## src/rtl/in_port.sv

```systemverilog
// Switch-entry input port: synchronises board inputs, debounces Enter/Clear and
// queues the sampled switch word in a small FIFO read by the processor's IN instruction.

module in_port_debounce #(
    parameter int DEBOUNCE_CYCLES = 50000,
    parameter int CNT_W           = 16
) (
    input  logic clock,
    input  logic reset,
    input  logic level_sync,
    output logic level_deb,
    output logic rise_pulse
);
    localparam logic [CNT_W-1:0] CNT_LAST = CNT_W'(DEBOUNCE_CYCLES - 1);
    localparam logic [CNT_W-1:0] CNT_ONE  = CNT_W'(1);

    logic [CNT_W-1:0] cnt;
    logic             level_deb_q;

    always_ff @(posedge clock or posedge reset) begin
        if (reset) begin
            cnt       <= '0;
            level_deb <= 1'b0;
        end else if (level_sync == level_deb) begin
            cnt <= '0;
        end else if (cnt == CNT_LAST) begin
            cnt       <= '0;
            level_deb <= level_sync;
        end else begin
            cnt <= cnt + CNT_ONE;
        end
    end

    // Registered rising-edge detect; release produces nothing.
    always_ff @(posedge clock or posedge reset) begin
        if (reset) begin
            level_deb_q <= 1'b0;
            rise_pulse  <= 1'b0;
        end else begin
            level_deb_q <= level_deb;
            rise_pulse  <= level_deb & ~level_deb_q;
        end
    end
endmodule

module in_port #(
    parameter int DEBOUNCE_CYCLES = 50000,
    parameter int CNT_W           = 16,
    parameter int FIFO_DEPTH      = 4,
    parameter int ADDR_W          = 2
) (
    input  logic              clock,
    input  logic              reset,
    input  logic [15:0]       sw,
    input  logic              btn_enter,
    input  logic              btn_clear,
    input  logic              inread,
    output logic [15:0]       inval,
    output logic              invalid,
    output logic [ADDR_W:0]   count,
    output logic              overflow
);
    localparam logic [ADDR_W:0] PTR_ONE = (ADDR_W + 1)'(1);

    logic [15:0] sw_meta, sw_sync;
    logic        enter_meta, enter_sync;
    logic        clear_meta, clear_sync;

    always_ff @(posedge clock or posedge reset) begin
        if (reset) begin
            sw_meta    <= '0;
            sw_sync    <= '0;
            enter_meta <= 1'b0;
            enter_sync <= 1'b0;
            clear_meta <= 1'b0;
            clear_sync <= 1'b0;
        end else begin
            sw_meta    <= sw;
            sw_sync    <= sw_meta;
            enter_meta <= btn_enter;
            enter_sync <= enter_meta;
            clear_meta <= btn_clear;
            clear_sync <= clear_meta;
        end
    end

    logic enter_deb, push_pulse;
    logic clear_deb, clr_pulse;

    in_port_debounce #(
        .DEBOUNCE_CYCLES (DEBOUNCE_CYCLES),
        .CNT_W           (CNT_W)
    ) u_deb_enter (
        .clock      (clock),
        .reset      (reset),
        .level_sync (enter_sync),
        .level_deb  (enter_deb),
        .rise_pulse (push_pulse)
    );

    in_port_debounce #(
        .DEBOUNCE_CYCLES (DEBOUNCE_CYCLES),
        .CNT_W           (CNT_W)
    ) u_deb_clear (
        .clock      (clock),
        .reset      (reset),
        .level_sync (clear_sync),
        .level_deb  (clear_deb),
        .rise_pulse (clr_pulse)
    );

    logic [15:0]       mem [FIFO_DEPTH];
    logic [ADDR_W:0]   wptr, rptr;
    logic [ADDR_W-1:0] waddr, raddr;
    logic              empty, full;
    logic              do_push, do_pop, drop;

    assign waddr = wptr[ADDR_W-1:0];
    assign raddr = rptr[ADDR_W-1:0];
    assign empty = (wptr == rptr);
    assign full  = (waddr == raddr) && (wptr[ADDR_W] != rptr[ADDR_W]);

    // Clear wins over everything; a pop frees the slot a same-cycle push needs when full.
    assign do_pop  = inread && !empty && !clr_pulse;
    assign do_push = push_pulse && !clr_pulse && (!full || do_pop);
    assign drop    = push_pulse && !clr_pulse && full && !do_pop;

    always_ff @(posedge clock or posedge reset) begin
        if (reset) begin
            wptr     <= '0;
            rptr     <= '0;
            overflow <= 1'b0;
        end else if (clr_pulse) begin
            wptr     <= '0;
            rptr     <= '0;
            overflow <= 1'b0;
        end else begin
            if (do_push) wptr     <= wptr + PTR_ONE;
            if (do_pop)  rptr     <= rptr + PTR_ONE;
            if (drop)    overflow <= 1'b1;
        end
    end

    always_ff @(posedge clock) begin
        if (do_push) mem[waddr] <= sw_sync;
    end

    assign invalid = !empty;
    assign count   = wptr - rptr;
    assign inval   = empty ? 16'h0000 : mem[raddr];
endmodule

```

## config.mk

```make
export PLATFORM = ihp-sg13g2
export DESIGN_NAME = in_port
export DESIGN_NICKNAME = d
export VERILOG_FILES = /design/src/rtl/in_port.sv
export SDC_FILE = /design/constraint.sdc
export NUM_CORES = 1
export LEC_CHECK = 0
export CORE_ASPECT_RATIO = 1.4
export CORE_MARGIN = 20
export CORE_UTILIZATION = 39
export DETAILED_ROUTE_END_ITERATION = 7
export DONT_BUFFER_PORTS = 1
export PLACE_DENSITY = 0.65
export SLEW_MARGIN = 20
export SYNTH_ARGS = -nofsm -noshare
export SYNTH_HDL_FRONTEND = slang
export SYNTH_SLANG_ARGS = --single-unit
```

## constraint.sdc

```tcl
create_clock -name clock -period 3.6 [get_ports clock]
set_input_delay 0.54 -clock clock [delete_from_list [all_inputs] [get_ports clock]]
set_output_delay 0.54 -clock clock [all_outputs]
set_load 0.02 [all_outputs]
```

Word level (Yosys, flattened, before mapping)
Memories as Yosys holds them, arrays and structs flattened.
Index checks and enable logic that the tools add are counted.

operators by class
  add/sub/neg operators = 5
  eq/ne operators = 7
  muxes and demuxes = 13
  bitwise logic cells = 6
  reduce and logical (&&, ||, !) cells = 17

operators by type and width
  kind                                           count
  2-to-1 mux 16 bit                              5
  adder 16 x 1 -> 16 bit, second input constant  2
  equality test 16 bit, second input constant    2
  2-to-1 mux 3 bit                               4
  logical AND 1 bit                              7
  adder 3 x 1 -> 3 bit, second input constant    2
  nonzero test 2 bit                             3
  zero test 1 bit                                4
  2-to-1 mux 1 bit                               4
  inverter 1 bit                                 4
  AND reduction 2 bit                            2
  equality test 3 bit                            1
  subtractor 3 bit                               1
  AND 1 bit                                      2
  equality test 1 bit                            2
  equality test 2 bit                            1
  logical OR 1 bit                               1
  inequality test 1 bit                          1

word-level totals
  register bits = 81
  bits in writable memories = 64
  output and inout port bits = 21
  memories kept = 1

memory list
  name  words  bits a word  rd ports  clocked after Yosys merged registers in  write ports  line  text
  mem   4      16           1         0                                        1            112   logic [15:0] mem [FIFO_DEPTH];

Depth between registers and ports, before layout
Gate-level depths: netlist of run 1.

  depth in word-level cells = 8
  depth in mapped cells = 8
  mapped depth without buffers = 6

By module
A second synthesis of run 1 with hierarchy kept.

unflattened totals
  cell total of the unflattened synthesis = 444
  area, all modules = 11164.0 um^2

modules (own cells, without submodules)
  module            instances  cells each  area each (um^2)  sequential area each (um^2)
  in_port           1          266         7909.0            5241.8
  in_port_debounce  2          89          1627.5            930.8

Worst setup path before layout of run 1
Ideal clock, no wire load.

  path type = reg2out
  start = register rptr[0]
  end = output inval[10]
  data arrival time = 950 ps
  data required time = 3060 ps
  setup slack = 2110 ps
  cell stages (with the launch flop) = 8
  buffers on the path = 2
  cell sequence = dfrbpq_1 buf_4 xnor2_1 inv_1 nor3_2 inv_2 buf_4 and2_1

between the ends
  word-level cells in the longest chain between the ends = 2
  elaborated cells between the ends (all ways) = 3
  classes of those cells = eq/ne: 1; mux: 1; memory: 1

ends and longest elaborated chain
  what                                                                    line  text
  start, declared                                                         113   logic [ADDR_W:0] wptr, rptr;
  start signal, assigned                                                  139   if (do_pop) rptr <= rptr + PTR_ONE;
  memory read (4 x 16 bit) / equality test 3 bit (equally long branches)  n/a
  2-to-1 mux 16 bit (*)                                                   150   assign inval = empty ? 16'h0000 : mem[raddr];
  end, declared                                                           58    output logic [15:0] inval,

Mark *: on every way between the ends. The rest lies on a longest branch, timed or not.

Worst setup path in the final report of run 1
  start = register rptr[0]
  end = output inval[12]

The elaborated chain is that of the path after synthesis.

==> impl_metrics.yaml, run 1 <==
logic_synthesis:
  synth_area_leaders: "dfrbpq_1 (63%), mux2_1 (11%), mux4_1 (5.4%)"
  synth_top_area_cell: "dfrbpq_1"
  synth_cells: 454
  avgSynthCellArea_um2: 25.01
  synth_cell_type_count: 31
  synthDominantCellAreaShare_pct: 62.55
  ys_ff_latch: 145
  ys_warn_count: 1
  yosysSeqAreaShare_pct: 62.55
  netlist_area_mm2: 0.01136
global_route:
  grt.total_usage_pct: 5.139
  grt-busiest-layer: "Metal2"
  grt_use_metal3_pct: 7.472
  antenna_found_initial: 0
  grt_pass1_wl_mm: 25.94
  grtUsagemetal4_pct: 0
  grt-ovfl-total: 0
  grt_pass1_vias: 3829
  grt_start_max_net_pins: 17
  use_metal2_pct: 13.80
setup_path:
  reg2reg_slack_ns: 1.67
  path_common_cell: "buf_1"
  path_cells: "buf_1 > buf_1 > mux4_1 > and2_1"
  crit_fanout: 7
  r2r_cells: 6
  critPathMaxStageDelay_ns: 0.31
  path_class: "reg -> out"
  crit_arrival_ns: 1.68
  cp_slowest_cell: "buf_1"
  crit_required_ns: 3.06
  endpoint_kind: "output pin"
  worstReg2RegStart: "rptr[2]"
  worst_setup_path_start_kind: "flop"
  r2r_end: "mem[2][7]"
detailed_routing:
  final_antenna_net_count: 0
  metal2Wirelength_mm: 9.558
  drtIter0Drc: 169
  drc: 0
  vias_per_cell: 6.026
  metal3_length_mm: 6.492
  wl_metal4_um: 121
  post_drt_wl_per_cell_um: 27.74
  via_count: 3513
  totalWireLength_mm: 16.17
  first_pass_iters: 4
power:
  cellPowerDensity_mw_per_mm2: 314.4
  p_sw_mw: 0.6054
  clockPowerShare_pct: 45.9
  internal_power_mw: 3.528
  p_sw_share_pct: 14.64
  finalPower_mw: 4.135
  power_frac_comb_pct: 0.8
  seqPwrFrac_pct: 53.4
  vdd_drop_max_v: 0.002049
  p_leak_nw: 1036
run:
  drv_cap: 0
clock_network:
  clkSinkCount: 145
  cts_buffer_depth: 3
  clk_pin_slew_ns: 0.03
  cts-root-buf: "buf_8"
  insertion_delay_ns: 0.37
  postCtsSetupBuffers: 0
  holdBufCountCts: 0
  htreeDepth: 5
  tritoncts: "built"
  cts_buffers: 49
  cts-resized-gates: 0
status:
  violations: "max-fanout violations"
  outcome: "complete, but fails checks"
floorplanning:
  ios: 42
  die_area_mm2: 0.04456
  initial_utilization_pct: 40.12
  die_x_um: 184.2
  row_count: 52
  n_tap_cell: 0
  dieHeight_um: 241.9
  core-area_mm2: 0.02830
final_layout:
  n_antenna_cell: 0
  layout_commonest_cell: "dfrbpq_1"
  final_nets: 591
  final_cell_mix: "dfrbpq_1 (145), mux2_1 (69), tiehi (64)"
  layoutNonFillerInstCount: 583
  drive_gt1_share_pct: 8.748
  syn_to_final_growth_pct: 15.82
timing:
  slew_headroom_pct: 76.38
  fin_crit_ns: 2.215
  tns_ns: 0
  hold_violations: 0
  maxSlewViolCount: 0
  setup_viol: 0
  finalCritPeriodShare_pct: 61.54
  fmaxAchievable_ghz: 0.4514
  worst_clock_skew_ns: 0.007491
  drv_fanout: 1
  rsz0062_at_grt: "no"
  max_slew.worst_pin.slew_ns: 0.5923
placed_design:
  numPlacedInstances: 519
  finalWeightedCongestion: 0.4722
  dp_hpwl_mm: 11.54
  port_buffers: 0
hold_path:
  min_path_cells: 0
  whs_endpoint: "sw_sync[10]"
  min_from: "sw_meta[10]"
  hp-class: "reg -> reg"
## Yosys cell counts
library cell    n
buf_16          4
nand3b_1        1
nor2b_1         7
inv_2           1
and4_1          3
buf_2           8
mux2_1         69
buf_8           4
buf_1          12
nor4_1          8
xnor2_1        26
or4_1           3
inv_1          12
dfrbpq_1      145
or2_1           4
tiehi           1
and3_1          2
a21o_1          1
nand4_1        14
xor2_1         12
buf_4           4
nand3_1         7
nor2_1         41
mux4_1         16
nor3_1          7
and2_1         16
nand2_1        13
nor3_2          1
nand2b_1        4
o21ai_1         5
a21oi_1         3
## power groups by stage
stage	Clock [mW]	Sequential, mW	Combinational (mW)
after floorplan	0	2.22	0.0247
after global placement	0	2.22	0.0297
after detailed placement	0	2.22	0.0307
after CTS	1.92	2.21	0.0308
after global routing	2.00	2.21	0.0361
final	1.90	2.21	0.0312
## critical path: cells and delay by family (launching register included)
family,cells,cell delay [ns]
buf+inv,2,0.59
mux,1,0.31
flops,1,0.25
simple gates,1,0.15
## stage by stage
step	hold slack, ns	util [%]	area [µm²]	worst slack (ns)
2_1_floorplan	0.1836	-	11810	1.448
3_3_place_gp	0.1844	40.87	11570	1.657
3_5_place_dp	0.1842	40.87	11570	1.606
4_1_cts	0.1728	46.47	13150	1.330
5_1_grt	0.1645	46.47	13150	1.279
6_report	0.1880	46.47	13150	1.385
## routing by layer
metal	vias up	share of wire (%)
Metal2	1594	59
Metal4	0	0.75
Metal3	43	40
Metal1	1876	-
Metal5	-	0
## final cells by class
| type | count | area (µm²) |
|---|---|---|
| clock inverter | 15 | 81.65 |
| inverter | 13 | 72.58 |
| sequential | 145 | 7103 |
| tie | 64 | 464.5 |
| multi-input combinational | 263 | 3680 |
| fill | 1559 | 15150 |
| clock buffer | 49 | 1504 |
| timing repair buffer | 34 | 246.8 |
## registers in the layout (all words and copies together), names as in the netlist
signal / flops
enter_sync: 1
overflow: 1
clear_sync: 1
u_deb_enter.rise_pulse: 1
u_deb_clear.cnt: 16
u_deb_clear.level_deb_q: 1
u_deb_enter.cnt: 16
rptr: 3
enter_meta: 1
wptr: 3
mem: 64
u_deb_enter.level_deb_q: 1
clear_meta: 1
u_deb_clear.rise_pulse: 1
sw_meta: 16
u_deb_enter.level_deb: 1
sw_sync: 16
u_deb_clear.level_deb: 1
## how the worst max path moves through the flow
stage	startpoint	endpoint	slack [ns]	cells after the start
after detailed placement	inread	mem[2][7]	1.61	6
after CTS	rptr[0]	inval[12]	1.33	4
after global placement	inread	mem[2][7]	1.66	6
final	rptr[0]	inval[12]	1.38	4
after floorplan	reset	clear_meta	1.45	1
after global routing	rptr[0]	inval[8]	1.28	6
## cells by family (layout without fill, tap and decap cells)
group | count (synthesis) | after routing | share of synthesized area [%]
flops | 145 | 145 | 62.55
simple gates | 131 | 131 | 10.40
mux | 85 | 85 | 16.39
buf+inv | 45 | 111 | 4.985
xor+xnor | 38 | 38 | 4.857
compound gates | 9 | 9 | 0.7509
other cells | 1 | 64 | 0.06391
Power figures use the tool's default switching activity.
==> run 2: changes to the inputs <==
--- a/config.mk
+++ b/config.mk
@@ -5,6 +5,7 @@
 export SDC_FILE = /design/constraint.sdc
 export NUM_CORES = 1
 export LEC_CHECK = 0
+export ABC_AREA = 1
 export CORE_ASPECT_RATIO = 1.4
 export CORE_MARGIN = 20
 export CORE_UTILIZATION = 39
==> constraint.sdc (replaced) <==
create_clock -name clock -period 2.3 [get_ports clock]
set_input_delay 0.345 -clock clock [delete_from_list [all_inputs] [get_ports clock]]
set_output_delay 0.345 -clock clock [all_outputs]
set_load 0.02 [all_outputs]
==> run 2 against run 1 <==
  * The flow still finishes with violations (max-fanout violations)
  * Clock skew grew 0.0084 ns
  * Cell count grew 29%
  * Worst hold slack lost 0.042 ns
  * Total power grew 57%
  * Critical endpoint is now inval[10]
  * Largest power group unchanged
==> impl_metrics.yaml, run 2 <==
status:
  outcome: "complete, but fails checks"
  violations: "max-fanout violations"
power:
  power_frac_comb_pct: 1.3
  internal_power_mw: 5.535
  finalPower_mw: 6.487
  clockPowerShare_pct: 45.7
  p_sw_mw: 0.9508
  vdd_drop_max_v: 0.004683
  p_sw_share_pct: 14.66
  cellPowerDensity_mw_per_mm2: 488.8
  seqPwrFrac_pct: 53.0
  p_leak_nw: 942.5
hold_path:
  hp-class: "in -> reg"
global_route:
  grt_pass1_wl_mm: 28.20
  antenna_found_initial: 0
  grt_start_max_net_pins: 17
  grt-ovfl-total: 0
  grt.total_usage_pct: 5.730
  grt_pass1_vias: 4472
floorplanning:
  dieHeight_um: 236.8
  n_tap_cell: 0
  die_x_um: 180.5
  row_count: 51
  ios: 42
  initial_utilization_pct: 39.91
  die_area_mm2: 0.04275
  core-area_mm2: 0.02702
final_layout:
  fillerInstances: 1510
  final_cell_mix: "dfrbpq_1 (145), o21ai_1 (87), inv_1 (84)"
  multiInputGateArea_mm2: 0.003090
  seq_area_mm2: 0.007103
  n_antenna_cell: 0
  final_core_util_pct: 49.11
  largest_register_ffs: 64
  top_register: "mem"
  final_nets: 759
  syn_to_final_growth_pct: 23.05
  layout_commonest_cell: "dfrbpq_1"
  drive_gt1_share_pct: 8.655
  layoutNonFillerInstCount: 751
setup_path:
  crit_required_ns: 1.96
  crit_arrival_ns: 1.63
  path_class: "reg -> out"
  worst_setup_path_start_kind: "flop"
  endpoint_kind: "output pin"
  reg2reg_slack_ns: 0.67
  crit_fanout: 8
detailed_routing:
  metal2Wirelength_mm: 10.38
  post_drt_wl_per_cell_um: 23.66
  drtIter0Drc: 167
  wl_metal4_um: 234
  routed.top_layer: "Metal4"
  vias_per_cell: 5.767
  totalWireLength_mm: 17.77
  drc: 0
  via_count: 4331
  first_pass_iters: 5
  final_antenna_net_count: 0
  metal3_length_mm: 7.155
placed_design:
  dp_hpwl_mm: 12.96
  finalWeightedCongestion: 0.4957
  port_buffers: 0
  numPlacedInstances: 669
  dp_worst_setup_slack_ns: 0.7052
clock_network:
  cts-root-buf: "buf_8"
  postCtsSetupBuffers: 0
  insertion_delay_ns: 0.37
  tritoncts: "built"
  cts_buffer_depth: 3
  clkSinkCount: 145
  clk_pin_slew_ns: 0.03
  htreeDepth: 5
  cts_buffers: 49
logic_synthesis:
  synth_cells: 582
  synth_common_cells: "dfrbpq_1 (145), o21ai_1 (87), nand2_1 (81)"
  synth_top_area_cell: "dfrbpq_1"
  yosysSeqAreaShare_pct: 65.86
  synth_most_common_cell: "dfrbpq_1"
  synth_area_leaders: "dfrbpq_1 (66%), o21ai_1 (7.3%), nand2_1 (5.5%)"
  ys.flop_type: "dfrbpq_1"
  ys_ff_latch: 145
  synth_cell_type_count: 26
  ys_warn_count: 1
  synthDominantCellAreaShare_pct: 65.86
  netlist_area_mm2: 0.01078
  avgSynthCellArea_um2: 18.53
timing:
  finalCritPeriodShare_pct: 85.83
  rsz0062_at_grt: "no"
  tns_ns: 0
  fmaxAchievable_ghz: 0.5066
  max_slew.worst_pin.slew_ns: 0.3885
  maxSlewViolCount: 0
  setup_viol: 0
  fin_crit_ns: 1.974
  slew_headroom_pct: 84.51
  drv_fanout: 1
  worst_clock_skew_ns: 0.01586
  fin_ws_ns: 0.3259
  hold_violations: 0
run:
  drv_cap: 0
[run 2: logic make-up after synthesis]
logic type | after synthesis | synth area share [%]
XOR/XNOR | 7 | 0.9421
buffers and inverters | 94 | 5.417
AO/OA/AOI/OAI | 124 | 11.24
flip-flops | 145 | 65.86
other | 1 | 0.06729
multiplexers | 2 | 0.3365
AND/OR/NAND/NOR | 209 | 16.13
[run 2: per-layer routing]
| metal | GRT usage [%] | up-vias |
|---|---|---|
| Metal1 | - | 2297 |
| Metal2 | 15.58 | 1981 |
| Metal3 | 8.275 | 53 |
| Metal4 | 0.04306 | 0 |
| Metal5 | 0 | - |
[run 2: what timing repair did]
item,in CTS,in global routing
endpoints found under the hold margin,18,0
gates resized for setup,0,0
hold buffers,18,0
[run 2: worst max-delay path, stage by stage, from the launching register on]
cell	delay (ns)
dfrbpq_1	0.24
xnor2_1	0.17
nor2b_1	0.15
nor2b_1	0.30
buf_1	0.24
nor2_1	0.17
[run 2: through the flow]
step	hold slack, ns	area [µm²]
6_report	0.1457	13270
5_1_grt	0.1421	13270
2_1_floorplan	0.1836	11240
3_5_place_dp	0.1842	11390
3_3_place_gp	0.1842	11390
4_1_cts	0.1371	13270
[run 2: power groups by stage]
stage          registers, mW  logic (mW)  clock network (mW)
6_report                3.44      0.0822                2.97
5_1_grt                 3.44      0.0915                3.12
4_1_cts                 3.44      0.0806                3.00
3_5_place_dp            3.46      0.0618                   0
3_3_place_gp            3.46      0.0608                   0
2_1_floorplan           3.47      0.0424                   0
[run 2: layout make-up]
cell class                 instances  share of cell area, %
sequential                       145                  53.53
multi-input combinational        342                  23.28
clock buffer                      49                  11.33
timing repair buffer              67                  4.908
tie                               64                  3.500
inverter                          69                  2.830
clock inverter                    15                 0.6153
[run 2: final timing paths]
check                                         to  cells past startpoint  startpoint
hold / removal                           rptr[0]                      2      inread
setup / recovery                       inval[10]                      5     rptr[1]
setup reg to reg                       mem[1][0]                      8     rptr[1]
max in group asynchronous  u_deb_clear.level_deb                      4       reset
hold reg to reg                       sw_sync[7]                      0  sw_meta[7]
min in group asynchronous    u_deb_enter.cnt[15]                      1       reset
==> run 3: changes to the inputs <==
--- a/config.mk
+++ b/config.mk
@@ -8,10 +8,10 @@
 export ABC_AREA = 1
 export CORE_ASPECT_RATIO = 1.4
 export CORE_MARGIN = 20
-export CORE_UTILIZATION = 39
+export CORE_UTILIZATION = 40
 export DETAILED_ROUTE_END_ITERATION = 7
 export DONT_BUFFER_PORTS = 1
-export PLACE_DENSITY = 0.65
+export PLACE_DENSITY = 0.66
 export SLEW_MARGIN = 20
 export SYNTH_ARGS = -nofsm -noshare
 export SYNTH_HDL_FRONTEND = slang
==> constraint.sdc (replaced) <==
create_clock -name clock -period 2.06 [get_ports clock]
set_input_delay 0.309 -clock clock [delete_from_list [all_inputs] [get_ports clock]]
set_output_delay 0.309 -clock clock [all_outputs]
set_load 0.02 [all_outputs]
==> run 3 against run 2 <==
  * The flow still finishes with violations (max-fanout violations)
  * Setup slack got worse by 0.15 ns
  * Combinational power increased by 13%
  * Utilization increased by 1.9 points
  * Worst hold slack got worse by 0.056 ns
  * Cell count increased by 0.67%
  * Non-clock buffer count increased by 5
  * Largest cell class unchanged
  * Largest power group unchanged
==> impl_metrics.yaml, run 3 (same netlist as run 2, synthesis figures left out) <==
setup_path:
  worstReg2RegStart: "rptr[1]"
  crit_arrival_ns: 1.58
  path_common_cell: "nor2_1"
  crit_fanout: 8
  cp-startpoint: "rptr[1]"
  critPathMaxStageDelay_ns: 0.25
  endpoint_kind: "output pin"
  path_class: "reg -> out"
  path_cells: "inv_1 > nor2_1 > buf_1 > a221oi_1 > nor2_1"
  worst_setup_path_start_kind: "flop"
  cp_slowest_cell: "nor2_1"
  crit_required_ns: 1.75
clock_network:
  insertion_delay_ns: 0.37
  cts-root-buf: "buf_8"
  clkSinkCount: 145
  htreeDepth: 5
  cts_buffers: 49
  clk_pin_slew_ns: 0.03
  postCtsSetupBuffers: 0
  cts_buffer_depth: 3
  tritoncts: "built"
floorplanning:
  die_x_um: 178.8
  core-area_mm2: 0.02613
  die_area_mm2: 0.04188
  n_tap_cell: 0
  initial_utilization_pct: 41.28
  ios: 42
  row_count: 50
  dieHeight_um: 234.3
detailed_routing:
  vias_per_cell: 5.671
  first_pass_iters: 4
  drc: 0
  drtIter0Drc: 139
  final_antenna_net_count: 0
  post_drt_wl_per_cell_um: 22.97
  via_count: 4287
  totalWireLength_mm: 17.37
global_route:
  grt_start_max_net_pins: 17
  grt_pass1_wl_mm: 28.62
  grt_pass1_vias: 4557
  grt-ovfl-total: 0
  grt.total_usage_pct: 5.878
  antenna_found_initial: 0
final_layout:
  largest_register_ffs: 64
  layout_commonest_cell: "dfrbpq_1"
  drive_gt1_share_pct: 9.392
  n_antenna_cell: 0
  post-route-cell-area_mm2: 0.01333
  final_nets: 764
  final_core_util_pct: 51.02
  syn_to_final_growth_pct: 23.60
  final_cell_mix: "dfrbpq_1 (145), o21ai_1 (87), inv_1 (84)"
  top_register: "mem"
power:
  p_leak_nw: 880.4
  vdd_drop_max_v: 0.008051
  cellPowerDensity_mw_per_mm2: 542.6
run:
  drv_cap: 0
timing:
  fin_crit_ns: 1.886
  slew_headroom_pct: 85.39
  tns_ns: 0
  worst_clock_skew_ns: 0.01087
  fin_ws_ns: 0.1740
  maxSlewViolCount: 0
  drv_fanout: 1
  rsz0062_at_grt: "no"
  hold_violations: 0
  finalCritPeriodShare_pct: 91.56
  setup_viol: 0
  max_slew.worst_pin.slew_ns: 0.3664
  fmaxAchievable_ghz: 0.5302
placed_design:
  dp_worst_setup_slack_ns: 0.4017
  dp_hpwl_mm: 12.84
  port_buffers: 0
  finalWeightedCongestion: 0.4863
  dpl_cell_area_mm2: 0.01143
hold_path:
  min_from: "inread"
  hp-class: "in -> reg"
status:
  violations: "max-fanout violations"
  outcome: "complete, but fails checks"
## run 3: critical path: cells and delay by family (launching register included)
family / cells / cell delay (ns)
AO/OA/AOI/OAI: 1 / 0.12
buffers and inverters: 2 / 0.36
flip-flops: 1 / 0.24
AND/OR/NAND/NOR: 2 / 0.49
## run 3: metrics by stage
step	std cells	power, mW	hold slack, ns
6_report	756	7.233	0.08984
5_1_grt	756	7.447	0.06457
4_1_cts	756	7.277	0.07129
3_5_place_dp	674	3.939	0.1842
3_3_place_gp	674	3.936	0.1849
2_1_floorplan	645	3.918	0.1836
## run 3: metal layers
layer   track usage [%]  routed length (µm)  vias to the layer above
Metal3            8.434                6813                       65
Metal2            15.80               10180                     1898
Metal4          0.05333                 345                        2
Metal1                -                   -                     2322
Metal5                0                  26                        -
## run 3: what timing repair did
action                     in CTS  in global routing
hold buffers                   18                  0
gates resized for setup         1                  5
hold endpoints to repair       18                  0
setup endpoints to repair       1                  6
pin swaps                       0                  0
## run 3: where the power goes
group	switching (mW)	total [mW]	internal [mW]
registers	0.00849	3.84	3.83
logic	0.0627	0.0925	0.0297
clock network	0.981	3.30	2.32
total	1.05	7.23	6.18
## run 3: worst paths after layout
kind                       slack [ns]  depth (start not counted)           to
max                              0.17                          5     inval[9]
min                              0.09                          2      rptr[0]
max reg2reg                      0.39                         11    mem[2][8]
max in group asynchronous        1.37                          3      wptr[0]
min in group asynchronous        0.34                          2   sw_sync[6]
min reg2reg                      0.19                          0  sw_sync[10]
## run 3: cell type report
type	count	area [µm²]
Clock buffer	49	1504
Clock inverter	15	81.65
Fill cell	1461	12800
Inverter	69	375.6
Multi-Input combinational cell	342	3104
Sequential cell	145	7103
Tie cell	64	464.5
Timing Repair Buffer	72	696.7
